## src/rtl/rank_order_spike_scheduler.sv

```systemverilog
// Sequences the pixel sorter and streams its first K sorted indexes as rank-order spikes.
// Optional sorter watchdog under `ifdef SORTER_TIMEOUT_EN (raises sticky sort_err).
//   state     | meaning
//   IDLE      | img_ready high, waiting for an image
//   START     | one-cycle sort_start pulse
//   WAIT_SORT | waiting for sort_done, capturing sorted_in on it
//   STREAM    | emitting buf[cnt] as spikes until rank K-1 is accepted
module rank_order_spike_scheduler #(
  parameter int IMAGE_SIZE     = 5,
  parameter int INDEX_BITS     = (IMAGE_SIZE > 1) ? $clog2(IMAGE_SIZE) : 1,
  parameter int MAX_SPIKES     = IMAGE_SIZE,
  parameter int TIMEOUT_CYCLES = 1024
) (
  input  logic                             CLK,
  input  logic                             RST,
  input  logic                             img_valid,
  output logic                             img_ready,
  output logic                             sort_start,
  input  logic                             sort_done,
  input  logic [IMAGE_SIZE*INDEX_BITS-1:0] sorted_in,
  output logic                             spike_valid,
  input  logic                             spike_ready,
  output logic [INDEX_BITS-1:0]            spike_addr,
  output logic [INDEX_BITS:0]              spike_rank,
  output logic                             spike_last,
  output logic                             busy,
  output logic                             sort_err
);

  localparam int K = (MAX_SPIKES > IMAGE_SIZE) ? IMAGE_SIZE : MAX_SPIKES;
  localparam logic [INDEX_BITS:0] LAST_RANK = (INDEX_BITS+1)'(K - 1);

  if (MAX_SPIKES < 1 || TIMEOUT_CYCLES < 1) begin : g_param_check
    $error("rank_order_spike_scheduler: MAX_SPIKES and TIMEOUT_CYCLES must be >= 1");
  end

  typedef enum logic [1:0] {
    IDLE      = 2'd0,
    START     = 2'd1,
    WAIT_SORT = 2'd2,
    STREAM    = 2'd3
  } state_t;

  state_t                state_q, state_d;
  logic [INDEX_BITS:0]   cnt_q, cnt_d;
  logic [INDEX_BITS-1:0] buf_q [IMAGE_SIZE];
  logic [INDEX_BITS-1:0] buf_d [IMAGE_SIZE];

`ifdef SORTER_TIMEOUT_EN
  localparam int TMO_W = (TIMEOUT_CYCLES > 1) ? $clog2(TIMEOUT_CYCLES) : 1;
  localparam logic [TMO_W-1:0] TMO_LOAD = TMO_W'(TIMEOUT_CYCLES - 1);
  logic [TMO_W-1:0] tmo_q, tmo_d;
  logic             err_q, err_d;
`endif

  always_comb begin
    state_d = state_q;
    cnt_d   = cnt_q;
    buf_d   = buf_q;
`ifdef SORTER_TIMEOUT_EN
    tmo_d   = tmo_q;
    err_d   = err_q;
`endif
    case (state_q)
      IDLE: begin
        if (img_valid) state_d = START;
      end
      START: begin
        state_d = WAIT_SORT;
`ifdef SORTER_TIMEOUT_EN
        tmo_d   = TMO_LOAD;
`endif
      end
      WAIT_SORT: begin
        if (sort_done) begin
          for (int i = 0; i < IMAGE_SIZE; i++) begin
            buf_d[i] = sorted_in[i*INDEX_BITS +: INDEX_BITS];
          end
          cnt_d   = '0;
          state_d = STREAM;
        end
`ifdef SORTER_TIMEOUT_EN
        // Down-counter reaching zero marks the last allowed WAIT_SORT cycle.
        else if (tmo_q == '0) begin
          err_d   = 1'b1;
          state_d = IDLE;
        end else begin
          tmo_d = tmo_q - 1'b1;
        end
`endif
      end
      STREAM: begin
        if (spike_ready) begin
          if (cnt_q == LAST_RANK) begin
            cnt_d   = '0;
            state_d = IDLE;
          end else begin
            cnt_d = cnt_q + 1'b1;
          end
        end
      end
      default: state_d = IDLE;
    endcase
  end

  always_ff @(posedge CLK or posedge RST) begin
    if (RST) begin
      state_q <= IDLE;
      cnt_q   <= '0;
      for (int i = 0; i < IMAGE_SIZE; i++) buf_q[i] <= '0;
    end else begin
      state_q <= state_d;
      cnt_q   <= cnt_d;
      buf_q   <= buf_d;
    end
  end

`ifdef SORTER_TIMEOUT_EN
  always_ff @(posedge CLK or posedge RST) begin
    if (RST) begin
      tmo_q <= '0;
      err_q <= 1'b0;
    end else begin
      tmo_q <= tmo_d;
      err_q <= err_d;
    end
  end
  assign sort_err = err_q;
`else
  assign sort_err = 1'b0;
`endif

  always_comb begin
    spike_addr = '0;
    for (int i = 0; i < IMAGE_SIZE; i++) begin
      if (cnt_q == (INDEX_BITS+1)'(i)) spike_addr = buf_q[i];
    end
  end

  assign img_ready   = (state_q == IDLE);
  assign busy        = (state_q != IDLE);
  assign sort_start  = (state_q == START);
  assign spike_valid = (state_q == STREAM);
  assign spike_rank  = cnt_q;
  assign spike_last  = (state_q == STREAM) && (cnt_q == LAST_RANK);

endmodule
```

## config.mk

```make
export PLATFORM = asap7
export DESIGN_NAME = rank_order_spike_scheduler
export DESIGN_NICKNAME = d
export VERILOG_FILES = /design/src/rtl/rank_order_spike_scheduler.sv
export SDC_FILE = /design/constraint.sdc
export NUM_CORES = 1
export LEC_CHECK = 0
export CAP_MARGIN = 10
export CORE_MARGIN = 1.5
export CORE_UTILIZATION = 60
export CORNER = BC
export CTS_BUF_LIST = BUFx16f_ASAP7_75t_R
export CTS_CLUSTER_SIZE = 28
export DETAILED_ROUTE_END_ITERATION = 16
export DONT_BUFFER_PORTS = 1
export HOLD_SLACK_MARGIN = 8.0
export PLACE_DENSITY_LB_ADDON = 0.2
export SETUP_SLACK_MARGIN = 40.0
export SLEW_MARGIN = 20
export SYNTH_ARGS = -nofsm -noshare
export SYNTH_HDL_FRONTEND = slang
export SYNTH_SLANG_ARGS = --single-unit
```

## constraint.sdc

```tcl
# times in ps, capacitances in fF
create_clock -name CLK -period 210 [get_ports CLK]
set_clock_uncertainty 5 [all_clocks]
set_input_delay 42 -clock CLK [delete_from_list [all_inputs] [get_ports CLK]]
set_output_delay 42 -clock CLK [all_outputs]
set_load 0.5 [all_outputs]
```

==> results.json, run 1 <==
{
  "first_global_vias": 1024,
  "wl_per_cell_um": 1.764,
  "pin_count": 33,
  "status": "finished clean",
  "fin_setup_tns_ps": 0,
  "power_leakage_nw": 11.12,
  "worstHoldStart": "sorted_in[5]",
  "yosys.area.top_type_share": 0.4531,
  "grt_usage": 0.05865,
  "synth_area_leaders": "DFFASRHQNx1 (45%), OA21x2 (9.3%), NAND2x1 (7.0%)",
  "powerDensity_nw_per_um2": 45450,
  "clk_latency_ps": 28,
  "cp_cell_sequence": "BUFx6f > NAND2x1 > OA211x2 > AO21x1 > AO32x1",
  "ys_ff_latch": 21,
  "whs_ps": 11.36,
  "finalCritPeriodShare": 0.9990,
  "cap_violations": 0,
  "crit_buf_inv": 1,
  "gp_congestion": 0.4863,
  "ir_worst_vdd_mv": 22.95,
  "core_area_um2": 27.43,
  "r2r_setup_slack_ps": 39,
  "cts_max_path_buffers": 2,
  "grt_pass1_wl_um": 515,
  "totalWireLength_um": 337,
  "holdPathEnd": "buf_q[11]",
  "cp_data_arrival_time_ps": 163,
  "min_path_cells": 1,
  "r2r-end": "spike_rank[3]",
  "min_path_type": "in2reg",
  "critPathSlowestCell": "DFFASRHQNx1",
  "p_total_mw": 0.9502,
  "num_rows": 19,
  "layout.nets": 174,
  "grt_max_degree": 22,
  "route.antenna.remaining_nets": 0,
  "syn_inst": 124,
  "fillCellCount": 151,
  "path_class": "reg2out",
  "post-route-min-period_ps": 209.8,
  "max_slew.worst_pin.slew_ps": 123.8,
  "clkTransAtPathRegs_ps": 8,
  "cts.sink_count": 21,
  "io_buffers": 0,
  "dr.pass1.iters": 2,
  "slew_headroom": 0.6131,
  "drt_iter0_markers": 35,
  "critPathTopFamily": "compound AO/OA/AOI/OAI gates",
  "cp.required_ps": 163,
  "viasPerCell": 6.461,
  "antenna_cells": 0,
  "synth_top_cell_by_area": "DFFASRHQNx1",
  "crit_path_max_incr_delay_ps": 44,
  "drc_errors": 0,
  "dieArea_um2": 70.74,
  "cts_made_buffers": 3,
  "slew_viol_final": 0,
  "dp_hpwl_um": 261.3,
  "globalRouteOverflowTotal": 0,
  "synth.distinct_cells": 27,
  "worst_setup_path_end_kind": "output pin",
  "max_freq_ghz": 4.766,
  "syn_to_final_growth_pct": 19.00,
  "die_h_um": 8.411,
  "seq_area_frac_synth": 0.4531,
  "die_w_um": 8.411,
  "grt_setup_unrepaired": "yes",
  "cts_hold_buf": 0,
  "yosysWarnings": 1,
  "drive_above_1_share": 0.3268,
  "h-tree-depth": 1,
  "start_util": 0.6406,
  "r2r-start": "spike_rank[1]",
  "worstPathMaxFanout": 8,
  "hold_viol_final": 0,
  "cts-root-buf": "BUFx16f",
  "r2r_cells": 6,
  "vias": 1234,
  "syn_area_per_cell_um2": 0.1417,
  "netlist_area_um2": 17.57,
  "setup_viol": 0,
  "tritoncts": "built",
  "start_kind": "flip-flop"
}
[worst register-to-register path: cells and delay by family, from the launching register on]
family / cells / stage delay (ps)
buffers and inverters: 2 / 34
DFF: 1 / 45
and+or+nand+nor: 3 / 53
xor gates and xnor gates: 1 / 21
[cells in the mapped netlist]
cell and number:
AND2x2 3, AND3x1 2, AND4x1 2, AO21x1 4, AO221x1 1, AO32x1 3, BUFx12f 2, BUFx2 4
BUFx6f 1, DFFASRHQNx1 21, INVx1 16, INVx2 1, INVx6 1, NAND2x1 14, NAND2x2 1, NOR2x1 2
NOR2x2 1, OA211x2 6, OA21x2 16, OAI21x1 4, OAI22x1 1, OR2x2 2, OR2x6 1, OR3x1 12
TIEHIx1 1, TIELOx1 1, XNOR2x2 1
[report_power, final]
| group | total [mW] | internal, mW | switching, mW |
|---|---|---|---|
| Clock | 0.188 | 0.131 | 0.0567 |
| Combinational | 0.460 | 0.250 | 0.209 |
| Sequential | 0.302 | 0.257 | 0.0453 |
| Total | 0.950 | 0.639 | 0.311 |
[state kept, by name, summed over array words and instances (netlist names)]
signal,flops
state_q,2
spike_rank,4
buf_q,15
[placed cells by master, fill, tap and decap left out, types with 3 or more instances in the layout]
cell	n
AO21x1	4
BUFx16f	3
NAND2x1	14
OA21x2	16
AND2x2	3
INVx1	16
AO32x1	3
OAI21x1	4
DFFASRHQNx1	21
OR3x1	12
TIEHIx1	21
BUFx3	8
OA211x2	6
BUFx6f	4
[cells by family after synthesis]
logic type | after synthesis | synth area share
xor+xnor | 1 | 0.009129
flops | 21 | 0.4531
simple gates | 40 | 0.2124
compound gates | 35 | 0.2158
buf+inv | 25 | 0.1046
other cells | 2 | 0.004979
[stage by stage]
stage / instance area (um^2) / setup slack [ps] / util / instances
floorplan: 18.47 / 28.85 / - / 144
global placement: 18.94 / 19.04 / 0.6906 / 179
detailed placement: 18.94 / 15.46 / 0.6906 / 179
CTS: 20.62 / -0.1889 / 0.7517 / 188
global route: 20.91 / -4.300 / 0.7624 / 191
finish: 20.91 / 0.2015 / 0.7624 / 191
[how the worst max path moves through the flow]
stage	from	to	slack [ps]	cells after the start
floorplan	spike_rank[1]	spike_addr[0]	29	5
global placement	spike_rank[0]	spike_addr[1]	19	3
detailed placement	spike_rank[0]	spike_addr[1]	15	3
CTS	spike_rank[1]	spike_addr[1]	-0.2	5
global route	spike_rank[1]	spike_addr[1]	-4	5
finish	spike_rank[1]	spike_addr[1]	0.2	5
[cell type report]
cell class,count,area [um^2],area share
clock buffer,3,0.9623,0.04603
clock inverter,1,0.04374,0.002092
inverter,18,0.8894,0.04254
multi-input combinational,76,7.698,0.3682
sequential,21,7.961,0.3808
tap,38,1.108,0.05300
tie,22,0.9623,0.04603
timing repair buffer,12,1.283,0.06137
[routing by layer]
layer | share of wire | wire length, um | track usage
M6 | 0 | 0 | 0
M2 | 0.36 | 123 | 0.1228
M3 | 0.49 | 166 | 0.1127
M4 | 0.080 | 27 | 0.02543
M7 | 0 | 0 | 0
M5 | 0.059 | 20 | 0.02764
[what timing repair did]
item / CTS / global route
setup endpoints to repair: 7 / 6
setup buffers: 5 / 3
pin swaps: 0 / 3
gates resized for setup: 1 / 2
No activity file was read; power rests on OpenSTA's default activity.
==> run 2, diff against run 1 <==
ABC_AREA = 1   (was unset)
==> run 2 against run 1 <==
Compared with the run above: global-route usage grew 0.20 points; clock power grew 2%; sequential share of layout area shrank 6.6 points; first-iteration DRC count shrank 57%; die area grew 9.6%; largest power group unchanged.
==> results.json, run 2 <==
{
  "status": "finished clean",
  "h-tree-depth": 1,
  "grt_pass1_wl_um": 587,
  "min_path_type": "in2reg",
  "cp_cell_sequence": "NAND2x2 > INVx3 > NAND2x2 > NOR2x1 > NOR2x1 > NAND3x1",
  "finalCritPeriodShare": 0.9818,
  "layout_commonest_cell": "NOR2x1",
  "die_h_um": 8.805,
  "drc_errors": 0,
  "vias": 1344,
  "max_slew.worst_pin.slew_ps": 126.0,
  "gp_congestion": 0.4722,
  "fillCellCount": 166,
  "layout.nets": 213,
  "critPathSlowestCell": "DFFASRHQNx1",
  "cp_data_arrival_time_ps": 159,
  "syn_inst": 147,
  "startpoint": "spike_rank[2]",
  "r2r_setup_slack_ps": 46,
  "cts_made_buffers": 3,
  "largest-register": "buf_q",
  "globalRouteOverflowTotal": 0,
  "cts-root-buf": "BUFx16f",
  "synth_top_cell_by_area": "DFFASRHQNx1",
  "synth_area_leaders": "DFFASRHQNx1 (39%), NOR2x1 (16%), AO21x2 (6.6%)",
  "whs_ps": 9.457,
  "power_frac_seq": 0.282,
  "worstHoldStart": "sorted_in[1]",
  "clk_latency_ps": 29,
  "dp_cells": 205,
  "pin_count": 33,
  "swShare": 0.3953,
  "start_util": 0.6173,
  "totalWireLength_um": 394,
  "grt_setup_unrepaired": "yes",
  "antenna_cells": 0,
  "cp_num_cells": 6,
  "dp_hpwl_um": 265.5,
  "setup_viol": 0,
  "yosysMostFrequentCell": "NOR2x1",
  "yosys.area.top_type_share": 0.3937,
  "cap_violations": 0,
  "drive_above_1_share": 0.3281,
  "max_freq_ghz": 4.850,
  "r2r-start": "state_q[0]",
  "clkTransAtPathRegs_ps": 9,
  "r2r-end": "buf_q[8]",
  "netlist_area_um2": 20.22,
  "wl_per_cell_um": 1.684,
  "syn_area_per_cell_um2": 0.1376,
  "grt_usage": 0.06066,
  "p_total_mw": 1.111,
  "drt_iter0_markers": 15,
  "tritoncts": "built",
  "crit_path_max_incr_delay_ps": 55,
  "hold_viol_final": 0,
  "powerDensity_nw_per_um2": 43910,
  "grt_max_degree": 22,
  "worstSetupEndpoint": "spike_addr[2]",
  "synth.distinct_cells": 26,
  "dr.pass1.iters": 3,
  "synth_flop_cell": "DFFASRHQNx1",
  "ir_worst_vdd_mv": 25.33,
  "slew_headroom": 0.6061,
  "dpl_worst_slack_ps": 23.71,
  "ys_ff_latch": 21,
  "async_flop_share": 1.000,
  "worstPathMaxFanout": 5,
  "path_class": "reg2out",
  "num_rows": 21,
  "r2r_cells": 5,
  "cts.sink_count": 21,
  "viasPerCell": 5.744,
  "crit_buf_inv": 1,
  "setup_slack_ps": 3.821,
  "start_kind": "flip-flop",
  "yosysWarnings": 1,
  "clock_power_share": 0.173,
  "slew_viol_final": 0,
  "first_global_vias": 1234,
  "core_area_um2": 32.76,
  "utilization": 0.7726,
  "largest_reg_flops": 15,
  "io_buffers": 0,
  "stdcell_count": 234,
  "power.switching_mw": 0.4393,
  "final_cell_mix": "NOR2x1 (35), BUFx3 (23), DFFASRHQNx1 (21), TIEHIx1 (21), INVx1 (17)",
  "power_leakage_nw": 13.72,
  "seq_area_frac_synth": 0.3937,
  "multi_input_area_um2": 10.42,
  "cts_max_path_buffers": 2,
  "power_frac_comb": 0.546,
  "die_w_um": 8.805,
  "cp.required_ps": 163,
  "route.antenna.remaining_nets": 0,
  "synth_top_cells_by_count": "NOR2x1 (36), DFFASRHQNx1 (21), INVx1 (17)",
  "cell_internal_pwr_mw": 0.6721,
  "dieArea_um2": 77.53,
  "critPathTopFamily": "simple AND/OR/NAND/NOR gates",
  "post-route-min-period_ps": 206.2,
  "min_path_cells": 1,
  "regArea_um2": 7.961,
  "worst_setup_path_end_kind": "output pin",
  "syn_to_final_growth_pct": 25.17
}
[run 2: cell types whose count changed in the layout (fill, tap and decap cells not counted), sizes merged, moves of 3 or more]
cell and change:
NOR2 +35, BUF +16, OA21 -16, OR3 -12, AO21 +11, NAND3 +6, OA211 -6, AND3 +4
OR4 +4, AO32 -3, INV +3, NOR3 +3
[run 2: cells by family (layout without fill, tap and decap cells)]
family                 Yosys count  after routing  synth area share
and+or+nand+nor                 72             73            0.3583
other                            2             22          0.004326
buffers and inverters           29             53            0.1168
DFF                             21             21            0.3937
AOI/OAI and AO/OA               23             23            0.1269
[run 2: layout make-up]
cell class | instances | area share
clock buffers | 3 | 0.03802
clock inverters | 1 | 0.002304
inverters | 21 | 0.04147
multi-input cells | 96 | 0.4119
flip-flops and latches | 21 | 0.3145
well taps | 42 | 0.04839
tie cells | 22 | 0.03802
repair buffers | 28 | 0.1054
[run 2: power by group through the flow]
stage | registers (mW) | clock network, mW | logic (mW)
4_1_cts | 0.312 | 0.193 | 0.562
5_1_grt | 0.317 | 0.199 | 0.632
2_1_floorplan | 0.303 | 0 | 0.491
3_5_place_dp | 0.333 | 0 | 0.460
3_3_place_gp | 0.333 | 0 | 0.454
6_report | 0.313 | 0.192 | 0.606
[run 2: what timing repair did]
action                                  in CTS  in global routing
pin swaps                                    6                  2
setup buffers                               11                 12
hold buffers                                 0                  1
endpoints found under the setup margin      14                 12
cloned                                       1                  0
gates resized for setup                     10                  1
endpoints found under the hold margin        0                  1
[run 2: how the worst min path moves through the flow]
stage | end
after global placement | buf_q[13]
after detailed placement | buf_q[0]
after floorplan | buf_q[0]
after CTS | buf_q[13]
final | buf_q[13]
after global routing | buf_q[13]
[run 2: layer usage]
metal / share of wire / wire [um] / vias up / GRT usage
M7: 0 / 0 / - / 0
M6: 0 / 0 / 0 / 0
M5: 0.056 / 22 / 0 / 0.03009
M4: 0.086 / 34 / 24 / 0.02606
M3: 0.50 / 198 / 69 / 0.1183
M2: 0.35 / 138 / 725 / 0.1236
M1: - / - / 526 / -
[run 2: worst reg2reg max path, stage by stage (launching register included)]
cell	delay, ps
DFFASRHQNx1	54
BUFx3	23
AND3x4	24
BUFx6f	24
NOR2x1	8
AO21x2	13
[run 2: per-stage QoR]
step	TNS, ps	cell area [um^2]
floorplan	0	21.29
global placement	0	21.53
detailed placement	0	21.53
CTS	0	24.09
global route	-3.201	25.31
finish	0	25.31
==> run 3, diff against run 2 <==
MAX_ROUTING_LAYER = M5   (was unset)
PLACE_DENSITY = 0.78   (was unset)
PLACE_DENSITY_LB_ADDON = unset   (was 0.2)
==> run 3 against run 2 <==
Compared with the run above: sequential share of layout area increased by 1.2 points; final cell count decreased by 3.8%; highest routed layer unchanged; worst setup slack about the same; largest cell class unchanged; die area unchanged; register-to-register slack improved by 2 ps; fmax about the same; clock power about the same; via count decreased by 3.5%.
==> results.json, run 3 (synthesized netlist as in run 2, its figures left out) <==
{
  "num_rows": 21,
  "fin_area_um2": 24.39,
  "final_cell_mix": "NOR2x1 (35), DFFASRHQNx1 (21), TIEHIx1 (21)",
  "drt_iter0_markers": 23,
  "layout.nets": 204,
  "fillCellCount": 171,
  "worst_setup_path_end_kind": "output pin",
  "use_m4": 0.02553,
  "drive_above_1_share": 0.3005,
  "max_freq_ghz": 4.850,
  "cts_max_path_buffers": 2,
  "wl_per_cell_um": 1.716,
  "cts.sink_count": 21,
  "finalCritPeriodShare": 0.9819,
  "crit_path_max_incr_delay_ps": 55,
  "layout_commonest_cell": "NOR2x1",
  "grt_usage": 0.08411,
  "grt.m3_usage": 0.1231,
  "die_h_um": 8.805,
  "wl_m4_um": 35,
  "dieArea_um2": 77.53,
  "syn_to_final_growth_pct": 20.62,
  "antenna_cells": 0,
  "slew_headroom": 0.5877,
  "clkTransAtPathRegs_ps": 8,
  "min_path_type": "in2reg",
  "slew_viol_final": 0,
  "clock_power_share": 0.179,
  "path_class": "reg2out",
  "max_slew.worst_pin.slew_ps": 131.9,
  "wl_m3_um": 179,
  "route.antenna.remaining_nets": 0,
  "totalWireLength_um": 386,
  "crit_buf_inv": 1,
  "grt_pass1_wl_um": 614,
  "vias": 1297,
  "grt_max_degree": 22,
  "cts_made_buffers": 3,
  "worstPathMaxFanout": 5,
  "power_frac_seq": 0.295,
  "tritoncts": "built",
  "m2_length_um": 146,
  "cts_hold_buf": 0,
  "io_buffers": 0,
  "dr.pass1.iters": 3,
  "largest-register": "buf_q",
  "power.switching_mw": 0.4269,
  "core_area_um2": 32.76,
  "cp.required_ps": 163,
  "h-tree-depth": 1,
  "clk_latency_ps": 29,
  "setup_viol": 0,
  "start_kind": "flip-flop",
  "largest_reg_flops": 15,
  "drc_errors": 0,
  "post-route-min-period_ps": 206.2,
  "viasPerCell": 5.764,
  "cp_cell_sequence": "NAND2x2 > INVx3 > NAND2x2 > NOR2x1 > NOR2x1 > NAND3x1",
  "powerDensity_nw_per_um2": 43830,
  "pin_count": 33,
  "first_global_vias": 1262,
  "globalRouteOverflowTotal": 0,
  "dp_hpwl_um": 283.1,
  "cap_violations": 0,
  "gp_congestion": 0.5541,
  "critPathSlowestCell": "DFFASRHQNx1",
  "cts-root-buf": "BUFx16f",
  "postPlaceCellArea_um2": 21.45,
  "cp_data_arrival_time_ps": 159,
  "grt.busiest_layer": "M2",
  "power_leakage_nw": 12.97,
  "power_frac_comb": 0.525,
  "die_w_um": 8.805,
  "grtUsagem2": 0.1381,
  "critPathTopFamily": "simple AND/OR/NAND/NOR gates",
  "ir_worst_vdd_mv": 26.82,
  "status": "finished clean",
  "start_util": 0.6173,
  "swShare": 0.3993,
  "p_total_mw": 1.069,
  "cell_internal_pwr_mw": 0.6423,
  "hold_viol_final": 0,
  "grt_setup_unrepaired": "yes"
}
-- run 3: timing repair --
item / in CTS / in global routing
gates cloned: 1 / 0
endpoints found under the setup margin: 13 / 12
setup buffers: 10 / 6
pin swaps: 4 / 4
gates resized for setup: 3 / 4
-- run 3: power groups by stage --
stage,logic [mW],clock network [mW],registers (mW)
5_1_grt,0.587,0.197,0.320
2_1_floorplan,0.491,0,0.303
6_report,0.562,0.192,0.316
4_1_cts,0.536,0.193,0.315
3_3_place_gp,0.453,0,0.332
3_5_place_dp,0.462,0,0.332
-- run 3: worst paths after layout --
check | start | slack, ps | to | cells past startpoint
min reg2reg | buf_q[7] | 49 | buf_q[7] | 2
max | spike_rank[3] | 4 | spike_addr[1] | 6
min | sorted_in[12] | 10 | buf_q[0] | 1
max reg2reg | spike_rank[0] | 47 | spike_rank[3] | 5
min in group asynchronous | RST | 26 | state_q[1] | 1
max in group asynchronous | RST | 150 | state_q[0] | 1
-- run 3: per-stage QoR --
stage / setup WS (ps) / TNS, ps / utilization / hold WS (ps) / cells
after global placement: 20.93 / 0 / 0.6547 / 40.10 / 204
final: 3.797 / 0 / 0.7445 / 9.805 / 225
after global routing: -3.510 / -7.369 / 0.7445 / 8.973 / 225
after CTS: -3.580 / -10.43 / 0.7227 / 9.187 / 219
after floorplan: 33.86 / 0 / - / 39.92 / 167
after detailed placement: 20.54 / 0 / 0.6547 / 40.27 / 204
-- run 3: cell type report --
class                   instances  area [um^2]  share of cell area
tie cells                      22       0.9623             0.03945
clock inverters                 1      0.05832            0.002391
clock buffers                   3       0.9623             0.03945
inverters                      21        1.064             0.04363
well taps                      42        1.225             0.05021
multi-input cells              96        10.32              0.4232
repair buffers                 19        1.837             0.07531
flip-flops and latches         21        7.961              0.3264
-- run 3: layer usage --
layer | vias to the layer above | part of all wire
M6 | 0 | 0
M4 | 20 | 0.091
M7 | - | 0
M1 | 508 | -
M2 | 689 | 0.38
M3 | 80 | 0.46
M5 | 0 | 0.062
